$ cat config.mk
export PLATFORM = ihp-sg13g2
export DESIGN_NAME = hazard_ctrl
export DESIGN_NICKNAME = d
export VERILOG_FILES = /design/src/rtl/pipe_pkg.sv /design/src/rtl/hazard_detect.sv /design/src/rtl/hazard_ctrl.sv
export SDC_FILE = /design/constraint.sdc
export NUM_CORES = 1
export LEC_CHECK = 0
export BUFFER_PORTS_ARGS = -buffer_cell sg13g2_buf_2
export CORE_AREA = 25 25 88 91
export CTS_CLUSTER_SIZE = 6
export DETAILED_ROUTE_END_ITERATION = 6
export DIE_AREA = 0 0 113 116
export SLEW_MARGIN = 30
export SYNTH_ARGS = -nofsm -noshare
export SYNTH_HDL_FRONTEND = slang
export SYNTH_SLANG_ARGS = --single-unit
$ cat constraint.sdc
create_clock -name clk_i -period 2.9 [get_ports clk_i]
set_clock_uncertainty 0.15 [all_clocks]
set_input_delay 0.58 -clock clk_i [delete_from_list [all_inputs] [get_ports clk_i]]
set_output_delay 0.58 -clock clk_i [all_outputs]
set_load 0.01 [all_outputs]
$ cat src/rtl/pipe_pkg.sv
// ---------------------------------------------------------------------------
// pipe_pkg: shared opcode encodings, sequencer states and register-index width
// rev 1.0
// ---------------------------------------------------------------------------
`default_nettype none

package pipe_pkg;

  localparam int REG_W = 5;

  localparam logic [2:0] OP_ADD = 3'b000;
  localparam logic [2:0] OP_SUB = 3'b001;
  localparam logic [2:0] OP_AND = 3'b010;
  localparam logic [2:0] OP_MUL = 3'b011;
  localparam logic [2:0] OP_OR  = 3'b100;
  localparam logic [2:0] OP_LW  = 3'b101;
  localparam logic [2:0] OP_SW  = 3'b110;
  localparam logic [2:0] OP_BEQ = 3'b111;

  typedef enum logic [0:0] {
    RUN      = 1'b0,
    MUL_BUSY = 1'b1
  } state_e;

endpackage

`default_nettype wire

$ cat src/rtl/hazard_detect.sv
// ---------------------------------------------------------------------------
// hazard_detect: combinational load-use comparator between ID sources and EX load
// rev 1.0
// ---------------------------------------------------------------------------
`default_nettype none

module hazard_detect #(
  parameter int REG_W = pipe_pkg::REG_W
) (
  input  logic [REG_W-1:0] rs1,
  input  logic [REG_W-1:0] rs2,
  input  logic             use_rs1,
  input  logic             use_rs2,
  input  logic             id_valid,
  input  logic [REG_W-1:0] ex_rsd,
  input  logic [2:0]       ex_op,
  input  logic             ex_valid,
  output logic             lu_hz
);
  import pipe_pkg::*;

  logic rs1_hit;
  logic rs2_hit;

  assign rs1_hit = use_rs1 && (rs1 == ex_rsd);
  assign rs2_hit = use_rs2 && (rs2 == ex_rsd);

  // x0 is hard-wired, so a load targeting it never produces a dependency
  assign lu_hz = ex_valid && (ex_op == OP_LW) && (ex_rsd != '0) && id_valid
                 && (rs1_hit || rs2_hit);

endmodule

`default_nettype wire

$ cat src/rtl/hazard_ctrl.sv
// ---------------------------------------------------------------------------
// hazard_ctrl: PC / IF/ID / ID/EX sequencing for load-use, multi-cycle MUL and branch flush
// rev 1.0 -- optional event counters with HAZARD_CTRL_STATS_EN
// ---------------------------------------------------------------------------
`default_nettype none

module hazard_ctrl #(
  parameter int MUL_LAT = 3,
  parameter int REG_W   = pipe_pkg::REG_W
) (
  input  logic             clk_i,
  input  logic             rst_i,
  input  logic [REG_W-1:0] id_rs1_i,
  input  logic [REG_W-1:0] id_rs2_i,
  input  logic             id_use_rs1_i,
  input  logic             id_use_rs2_i,
  input  logic             id_valid_i,
  input  logic [REG_W-1:0] ex_rsd_i,
  input  logic [2:0]       ex_op_i,
  input  logic             ex_valid_i,
  input  logic             branch_taken_i,
  output logic             pc_write_o,
  output logic             ifid_write_o,
  output logic             ifid_flush_o,
  output logic             idex_valid_o,
  output logic             idex_hold_o,
  output logic             mul_busy_o
`ifdef HAZARD_CTRL_STATS_EN
  ,
  output logic [31:0]      stall_cnt_o,
  output logic [31:0]      flush_cnt_o,
  output logic [31:0]      bubble_cnt_o
`endif
);
  import pipe_pkg::*;

  localparam logic [3:0] CNT_INIT = (MUL_LAT > 1) ? 4'(MUL_LAT - 2) : 4'd0;

  state_e     state;
  state_e     state_nxt;
  logic [3:0] cnt;
  logic [3:0] cnt_nxt;
  logic       lu_hz;
  logic       mul_ex;
  logic       mul_hold;

  assign mul_ex = ex_valid_i && (ex_op_i == OP_MUL) && (MUL_LAT > 1);

  hazard_detect #(
    .REG_W (REG_W)
  ) u_hazard_detect (
    .rs1      (id_rs1_i),
    .rs2      (id_rs2_i),
    .use_rs1  (id_use_rs1_i),
    .use_rs2  (id_use_rs2_i),
    .id_valid (id_valid_i),
    .ex_rsd   (ex_rsd_i),
    .ex_op    (ex_op_i),
    .ex_valid (ex_valid_i),
    .lu_hz    (lu_hz)
  );

  always_ff @(posedge clk_i or negedge rst_i) begin
    if (!rst_i) begin
      state <= RUN;
      cnt   <= 4'd0;
    end else begin
      state <= state_nxt;
      cnt   <= cnt_nxt;
    end
  end

  always_comb begin
    state_nxt    = state;
    cnt_nxt      = cnt;
    mul_hold     = 1'b0;
    pc_write_o   = 1'b1;
    ifid_write_o = 1'b1;
    ifid_flush_o = 1'b0;
    idex_valid_o = id_valid_i;
    idex_hold_o  = 1'b0;
    mul_busy_o   = (state == MUL_BUSY);

    // The release cycle (cnt==0) still has the old MUL in EX, so it must not re-trigger
    case (state)
      RUN: begin
        if (mul_ex) begin
          mul_hold  = 1'b1;
          state_nxt = MUL_BUSY;
          cnt_nxt   = CNT_INIT;
        end
      end
      MUL_BUSY: begin
        if (cnt != 4'd0) begin
          mul_hold = 1'b1;
          cnt_nxt  = cnt - 4'd1;
        end else begin
          state_nxt = RUN;
        end
      end
      default: state_nxt = RUN;
    endcase

    if (mul_hold) begin
      pc_write_o   = 1'b0;
      ifid_write_o = 1'b0;
      idex_hold_o  = 1'b1;
    end else if (lu_hz) begin
      pc_write_o   = 1'b0;
      ifid_write_o = 1'b0;
      idex_valid_o = 1'b0;
    end else if (branch_taken_i) begin
      ifid_flush_o = 1'b1;
    end

    if (!rst_i) begin
      pc_write_o   = 1'b0;
      ifid_write_o = 1'b0;
      ifid_flush_o = 1'b1;
      idex_valid_o = 1'b0;
      idex_hold_o  = 1'b0;
      mul_busy_o   = 1'b0;
    end
  end

`ifdef HAZARD_CTRL_STATS_EN
  logic lu_bubble;

  assign lu_bubble = !mul_hold && lu_hz;

  always_ff @(posedge clk_i or negedge rst_i) begin
    if (!rst_i) begin
      stall_cnt_o  <= 32'd0;
      flush_cnt_o  <= 32'd0;
      bubble_cnt_o <= 32'd0;
    end else begin
      if (!pc_write_o && (stall_cnt_o != 32'hFFFF_FFFF)) stall_cnt_o <= stall_cnt_o + 32'd1;
      if (ifid_flush_o && (flush_cnt_o != 32'hFFFF_FFFF)) flush_cnt_o <= flush_cnt_o + 32'd1;
      if (lu_bubble && (bubble_cnt_o != 32'hFFFF_FFFF)) bubble_cnt_o <= bubble_cnt_o + 32'd1;
    end
  end
`endif

endmodule

`default_nettype wire

==> results of run 1 <==
final timing paths:
path | to | slack, ns
max | idex_valid_o | 0.80
min | cnt[0] | 0.18
max reg2reg | cnt[0] | 1.85
min reg2reg | cnt[0] | 0.18
max in group asynchronous | state | 2.05
min in group asynchronous | cnt[0] | 0.52
cell usage after synthesis (all sizes together), types with 3 or more instances:
cell type | count | area share (%)
xor2 | 8 | 15
a21oi | 6 | 7.7
nor2 | 6 | 6.0
dfrbpq | 5 | 31
inv | 4 | 3.5
nand3 | 4 | 4.6
o21ai | 4 | 4.6
nand2 | 3 | 2.8
nor3 | 3 | 4.4
through the flow:
step | instance area (sq um) | setup slack [ns] | utilization (%) | power, mW
4_1_cts | 1080 | 0.806 | 26.9 | 0.213
2_1_floorplan | 782 | 0.945 | - | 0.145
5_1_grt | 1080 | 0.735 | 26.9 | 0.226
6_report | 1080 | 0.804 | 26.9 | 0.213
3_5_place_dp | 1050 | 0.808 | 26.1 | 0.173
3_3_place_gp | 1050 | 0.832 | 26.1 | 0.171
state kept, by name, indices dropped and copies added, names as in the netlist:
| name | count |
|---|---|
| state | 1 |
| cnt | 4 |
per-layer routing:
| layer | global-route usage, % | share of wire (%) |
|---|---|---|
| Metal2 | 6.08 | 47 |
| Metal3 | 5.12 | 53 |
| Metal4 | 0 | 0.080 |
| Metal5 | 0 | 0 |
cell type report:
type | count | area (sq um)
fillers | 295 | 2930
multi-input cells | 45 | 503
repair buffers | 30 | 272
flip-flops and latches | 5 | 245
clock buffers | 3 | 27.2
inverters | 4 | 27.2
clock inverters | 1 | 5.44
power groups by stage:
stage | sequential [mW] | combinational [mW] | clock (mW)
after global placement | 0.115 | 0.0559 | 0
after CTS | 0.114 | 0.0577 | 0.0415
after detailed placement | 0.115 | 0.0575 | 0
after floorplan | 0.114 | 0.0318 | 0
after global routing | 0.115 | 0.0640 | 0.0467
final | 0.115 | 0.0571 | 0.0411
cell families (layout without fill, tap and decap cells):
logic type,count (synthesis),count (layout)
AND/OR/NAND/NOR,24,24
AO/OA/AOI/OAI,11,11
XOR/XNOR,10,10
flip-flops,5,5
buffers and inverters,5,38
==> impl_metrics.py, run 1 <==
metrics = {
    "worst_setup_path": {
        "critical_path_required_ns": 2.17,
        "critPathKind": "in2out",
        "cpMostUsedCell": "buf_2",
        "crit_fanout": 3,
        "worstSetupStartpoint": "ex_rsd_i[4]",
        "worst-path-buf-inv": 2,
        "path_delay_family": "simple AND/OR/NAND/NOR gates",
        "path_depth": 7,
        "reg2regPathDepth": 6,
        "crit_slowest_cell": "nor4_2",
        "critPathMaxStageDelay_ns": 0.17,
        "cp-end-kind": "output port",
        "r2r-start": "state",
        "crit_path_start_kind": "input port",
        "cp.arrival_ns": 1.37,
        "cp_cell_sequence": "buf_2 -> xor2_1 -> nor4_2 -> nand3_1 -> a21oi_2 -> a21oi_1 -> buf_2",
    },
    "grt": {
        "antenna_found_initial": 0,
        "grt_max_degree": 9,
        "grt-ovfl-total": 0,
        "grt_pass1_wl_mm": 3.68,
        "grt_pass1_vias": 527,
        "grtUsageTotal_pct": 2.79,
    },
    "clock_tree": {
        "cts_max_path_buffers": 2,
        "cts_tree": "built",
        "cts_hold_buffers": 0,
        "clkSinkCount": 5,
        "clk_latency_ns": 0.15,
        "htreeDepth": 1,
        "cts_resized": 0,
        "postCtsSetupRepairBufs": 0,
        "clk_transition_reported_paths_ns": 0.04,
        "root_buffer": "buf_2",
        "cts_buffers": 3,
    },
    "yosys": {
        "netlist_area_sq_um": 782,
        "netlist_instances": 55,
        "ys_seq_area_share_pct": 31.3,
        "synth_comb_area_leader": "simple AND/OR/NAND/NOR gates",
        "yosys_most_used_dff": "dfrbpq_1",
        "muxShareOfSynthArea_pct": 0,
        "yosys.area_share.xor_xnor_pct": 18.6,
        "yosysUniqueCellTypes": 22,
        "syn_nets": 80,
        "avgSynthCellArea_sq_um": 14.2,
        "synth_compound_area_share_pct": 13.9,
        "yosys.area_share.simple_pct": 31.8,
        "yosys_register_bits": 5,
        "ys.warnings.count": 1,
    },
    "floorplanning": {
        "io_pins": 31,
        "die_w_um": 113,
        "num_rows": 17,
        "die_area_sq_um": 13100,
        "coreArea_sq_um": 4010,
        "taps": 0,
        "start_util_pct": 19.5,
        "die_height_um": 116,
    },
    "placement": {
        "io_buffer_count": 30,
        "dp_hpwl_mm": 2.17,
        "numPlacedInstances": 84,
        "place_congestion": 0.605,
    },
    "final_layout": {
        "area_delta_synth_final_pct": 38.1,
        "diodes": 0,
        "mostFrequentLayoutCell": "buf_2",
        "most-common-layout-cells": "buf_2 (33), xor2_1 (8), nor2_1 (5), a21oi_1 (5), dfrbpq_1 (5)",
        "final_cells": 88,
        "drive_gt1_share_pct": 45.5,
        "nets": 114,
    },
    "timing": {
        "setup_viol_count_final": 0,
        "finalMaxSlewViolations": 0,
        "min_period_ns": 2.10,
        "max_slew_margin_pct": 91.8,
        "tightest_slew_ns": 0.205,
        "hold_violations": 0,
        "fmax_mhz": 477,
        "rsz0062_at_grt": "no",
        "period_share_pct": 72.3,
        "holdWs_ns": 0.181,
        "fanout_violations": 0,
        "setup-tns-final_ns": 0,
    },
    "power": {
        "pwr-share-comb_pct": 26.8,
        "seqPwrFrac_pct": 53.9,
        "power-per-cell-area_nw_per_um2": 197,
        "p_clk_share_pct": 19.3,
        "p_leak_nw": 185,
        "p_int_mw": 0.155,
        "p_sw_mw": 0.0571,
        "vdd.ir_drop.worst_mv": 0.740,
        "netSwitchingFraction_pct": 26.8,
    },
    "detailed_routing": {
        "route.metal4.wl_um": 2,
        "ant_nets": 0,
        "wire_per_inst_um": 28.3,
        "viasPerCell": 5.23,
        "drc": 0,
        "firstDrtPassIters": 4,
        "drt-total-wl_mm": 2.49,
        "drt-initial-drc-count": 21,
        "metal2Wirelength_mm": 1.18,
        "metal3_length_mm": 1.31,
        "vias": 460,
    },
    "outcome": {
        "status": "completed",
    },
    "worst_hold_path": {
        "timing.hold.worst.start": "state",
        "hold_depth": 1,
        "hold_class": "reg2reg",
    },
    "flow_run": {
        "drv_cap": 0,
    },
}
Note: power is estimated with default switching activity, not from simulation.
==> run 2, diff against run 1 <==
- clock period: 2.9 -> 2.14 ns (I/O delays scaled with it)
==> impl_metrics.py, run 2 (synthesized netlist as in run 1, its figures left out) <==
metrics = {
    "outcome": {
        "status": "completed",
    },
    "timing": {
        "min_period_ns": 1.79,
        "setup-tns-final_ns": 0,
        "hold_violations": 0,
        "tightest_slew_ns": 0.224,
        "max_slew_margin_pct": 91.1,
        "fanout_violations": 0,
        "period_share_pct": 83.5,
        "setup_viol_count_final": 0,
        "rsz0062_at_grt": "no",
        "timing.final.ws_setup_ns": 0.353,
        "fmax_mhz": 560,
        "finalMaxSlewViolations": 0,
        "holdWs_ns": 0.172,
    },
    "power": {
        "p_leak_nw": 188,
        "vdd.ir_drop.worst_mv": 0.763,
        "power-per-cell-area_nw_per_um2": 265,
        "fin_total_pwr_mw": 0.286,
    },
    "grt": {
        "grt_pass1_wl_mm": 3.69,
        "grt_pass1_vias": 517,
        "grtUsageTotal_pct": 2.80,
        "grt-ovfl-total": 0,
        "antenna_found_initial": 0,
        "grt_max_degree": 9,
    },
    "detailed_routing": {
        "wire_per_inst_um": 28.0,
        "drt-initial-drc-count": 56,
        "firstDrtPassIters": 4,
        "drc": 0,
        "drt-total-wl_mm": 2.47,
        "vias": 476,
        "viasPerCell": 5.41,
        "ant_nets": 0,
    },
    "worst_setup_path": {
        "reg2regPathDepth": 6,
        "path_depth": 7,
        "path_delay_family": "simple AND/OR/NAND/NOR gates",
        "critPathMaxStageDelay_ns": 0.17,
        "critical_path_required_ns": 1.56,
        "cp-end-kind": "output port",
        "cpMostUsedCell": "buf_2",
        "cp.arrival_ns": 1.21,
        "cp_cell_sequence": "buf_2 -> xor2_1 -> nor4_2 -> nand3_1 -> a21oi_2 -> a21oi_1 -> buf_2",
        "crit_path_start_kind": "input port",
        "critPathKind": "in2out",
        "crit_fanout": 3,
        "crit_slowest_cell": "nor4_2",
        "worst-path-buf-inv": 2,
    },
    "floorplanning": {
        "die_w_um": 113,
        "io_pins": 31,
        "num_rows": 17,
        "start_util_pct": 19.5,
        "coreArea_sq_um": 4010,
        "die_area_sq_um": 13100,
        "die_height_um": 116,
        "taps": 0,
    },
    "clock_tree": {
        "htreeDepth": 1,
        "clk_transition_reported_paths_ns": 0.04,
        "cts_resized": 0,
        "postCtsSetupRepairBufs": 0,
        "cts_hold_buffers": 0,
        "cts_max_path_buffers": 2,
        "root_buffer": "buf_2",
        "cts_buffers": 3,
        "clk_latency_ns": 0.15,
        "cts_tree": "built",
        "clkSinkCount": 5,
    },
    "final_layout": {
        "multi_input_area_sq_um": 503,
        "final_cells": 88,
        "diodes": 0,
        "nets": 114,
        "fill_cells": 279,
        "drive_gt1_share_pct": 45.5,
        "most-common-layout-cells": "buf_2 (33), xor2_1 (8), nor2_1 (5), a21oi_1 (5), dfrbpq_1 (5)",
        "top_register": "cnt",
        "mostFrequentLayoutCell": "buf_2",
        "largest_register_ffs": 4,
        "area_delta_synth_final_pct": 38.1,
        "ff_latch_area_sq_um": 245,
        "top_regs": "cnt: 4 flops, state: 1 flops",
    },
    "placement": {
        "numPlacedInstances": 84,
        "place_congestion": 0.605,
        "io_buffer_count": 30,
        "pre_cts_slack_ns": 0.352,
        "dp_hpwl_mm": 2.15,
    },
    "worst_hold_path": {
        "hold_class": "reg2reg",
        "hold_depth": 1,
    },
    "flow_run": {
        "drv_cap": 0,
    },
}
-- run 2: cell counts in the layout (fill, tap and decap cells not counted) --
No cell type changed its count.
-- run 2: worst paths after layout --
kind                             start      endpoint  slack (ns)
setup / recovery           ex_rsd_i[1]  idex_valid_o        0.35
hold reg to reg                  state        cnt[0]        0.17
max in group asynchronous        rst_i         state        1.44
hold / removal                   state        cnt[0]        0.17
setup reg to reg                 state        cnt[0]        1.08
min in group asynchronous        rst_i        cnt[0]        0.37
-- run 2: where the power goes --
group | internal, mW | switching (mW)
Sequential | 0.144 | 0.0118
Combinational | 0.0382 | 0.0388
Clock | 0.0289 | 0.0249
-- run 2: metal layers --
metal / GRT usage [%] / vias to the layer above / wire (um)
Metal1: - / 259 / -
Metal2: 6.08 / 209 / 1140
Metal3: 5.18 / 8 / 1310
Metal4: 0 / 0 / 17
Metal5: 0 / - / 0
-- run 2: final cells by class --
cell class,count,area share (%)
clock buffers,3,2.52
multi-input cells,45,46.6
repair buffers,30,25.2
clock inverters,1,0.504
inverters,4,2.52
flip-flops and latches,5,22.7
-- run 2: stage by stage --
step	utilization, %	instance area, sq um
after floorplan	-	782
after global placement	26.1	1050
after global routing	26.9	1080
after detailed placement	26.1	1050
after CTS	26.9	1080
final	26.9	1080
-- run 2: worst register-to-register path, delay by kind of cell, from the launching register on --
| kind | cells | stage delay [ns] |
|---|---|---|
| AOI/OAI and AO/OA | 1 | 0.06 |
| buffers and inverters | 1 | 0.03 |
| DFF | 1 | 0.21 |
| and+or+nand+nor | 4 | 0.51 |
==> run 3, diff against run 2 <==
- clock period: 2.14 -> 1.5 ns (I/O delays scaled with it)
==> impl_metrics.py, run 3 (synthesized netlist as in run 1, its figures left out) <==
metrics = {
    "outcome": {
        "status": "finished with violations",
        "violations": "negative setup slack",
    },
    "worst_setup_path": {
        "crit_path_start_kind": "input port",
        "critical_path_required_ns": 1.05,
        "worstSetupStartpoint": "ex_rsd_i[3]",
        "r2r-start": "cnt[1]",
        "r2r_setup_slack_ns": 0.50,
        "crit_fanout": 3,
        "cp.arrival_ns": 1.08,
        "critPathKind": "in2out",
        "cp-endpoint": "ifid_flush_o",
        "worst_r2r_endpoint": "cnt[0]",
        "cp-end-kind": "output port",
        "reg2regPathDepth": 6,
    },
    "floorplanning": {
        "io_pins": 31,
        "coreArea_sq_um": 4010,
        "die_height_um": 116,
        "taps": 0,
        "num_rows": 17,
        "die_w_um": 113,
        "die_area_sq_um": 13100,
        "start_util_pct": 19.5,
    },
    "clock_tree": {
        "cts_max_path_buffers": 2,
        "clkSinkCount": 5,
        "root_buffer": "buf_2",
        "clk_transition_reported_paths_ns": 0.04,
        "htreeDepth": 1,
        "cts_tree": "built",
        "clk_latency_ns": 0.15,
        "cts_buffers": 3,
    },
    "grt": {
        "grt-ovfl-total": 0,
        "grt_pass1_vias": 524,
        "antenna_found_initial": 0,
        "grt_max_degree": 9,
        "grt_pass1_wl_mm": 3.73,
        "grtUsageTotal_pct": 2.84,
    },
    "power": {
        "fin_total_pwr_mw": 0.439,
        "power-per-cell-area_nw_per_um2": 355,
        "vdd.ir_drop.worst_mv": 1.43,
        "p_leak_nw": 180,
    },
    "timing": {
        "setup-tns-final_ns": -0.0454,
        "hold_violations": 0,
        "rsz0062_at_grt": "yes",
        "min_period_ns": 1.53,
        "finalMaxSlewViolations": 0,
        "tightest_slew_ns": 0.140,
        "timing.final.ws_setup_ns": -0.0341,
        "period_share_pct": 102,
        "setup_viol_count_final": 2,
        "max_slew_margin_pct": 94.4,
        "fanout_violations": 0,
        "fmax_mhz": 652,
    },
    "placement": {
        "place_congestion": 0.607,
        "io_buffer_count": 30,
        "dp_hpwl_mm": 2.20,
    },
    "flow_run": {
        "drv_cap": 0,
    },
    "detailed_routing": {
        "wire_per_inst_um": 28.8,
        "drc": 0,
        "ant_nets": 0,
        "viasPerCell": 5.36,
        "vias": 493,
        "drt-total-wl_mm": 2.65,
        "drt-initial-drc-count": 21,
        "firstDrtPassIters": 3,
    },
    "final_layout": {
        "diodes": 0,
        "nets": 118,
        "drive_gt1_share_pct": 46.7,
        "top_register": "cnt",
        "top_regs": "cnt: 4 flops, state: 1 flops",
        "mostFrequentLayoutCell": "buf_2",
        "area_delta_synth_final_pct": 58.5,
        "largest_register_ffs": 4,
        "most-common-layout-cells": "buf_2 (28), xor2_1 (8), nor2_1 (5)",
    },
    "worst_hold_path": {
        "hold_class": "reg2reg",
    },
}
[run 3: changes by cell type in the layout (fill, tap and decap cells not counted), moves of 2 or more]
cell    before  now
buf_16       0    2
buf_8        0    3
buf_1        0    4
buf_2       33   28
[run 3: layout make-up]
cell class | instances | area (sq um)
Clock inverter | 1 | 5.44
Sequential cell | 5 | 247
Clock buffer | 3 | 27.2
Fill cell | 278 | 2770
Timing Repair Buffer | 34 | 417
Inverter | 4 | 27.2
Multi-Input combinational cell | 45 | 515
[run 3: worst max-delay path, stage by stage]
cell	delay, ns
buf_16	0.06
xor2_1	0.10
nor4_2	0.17
nand3_1	0.13
a21oi_2	0.13
o21ai_1	0.10
buf_2	0.10
[run 3: stage by stage]
step	hold WS, ns	instance area (sq um)	utilization [%]	std cells	setup slack [ns]
floorplan	0.135	782	-	55	0.105
global placement	0.167	1060	26.5	86	-0.00774
detailed placement	0.166	1060	26.5	86	-0.0274
CTS	0.178	1100	27.5	90	-0.00929
global route	0.206	1240	30.9	92	-0.0737
finish	0.174	1240	30.9	92	-0.0341
[run 3: how the worst min path moves through the flow]
stage,start,end,cells past startpoint
after detailed placement,state,cnt[0],1
after global routing,state,cnt[0],1
final,state,cnt[0],1
after global placement,state,cnt[0],1
after floorplan,state,cnt[0],1
after CTS,state,cnt[0],1
[run 3: timing repair]
action | 4_1_cts | 5_1_grt
endpoints found under the hold margin | 0 | 0
gates resized for setup | 2 | 8
cloned | 0 | 0
pin swaps | 5 | 13
setup endpoints to repair | 4 | 4
hold buffers | 0 | 0
setup buffers | 0 | 2
[run 3: metal layers]
metal	global-route usage, %	vias to the layer above	routed length, um
Metal1	-	269	-
Metal2	5.94	216	1210
Metal5	0	-	0
Metal3	5.43	8	1410
Metal4	0	0	30
[run 3: power breakdown]
| part | internal [mW] | switching (mW) |
|---|---|---|
| clock network | 0.0413 | 0.0379 |
| logic | 0.0767 | 0.0704 |
| registers | 0.205 | 0.00832 |
| total | 0.323 | 0.117 |
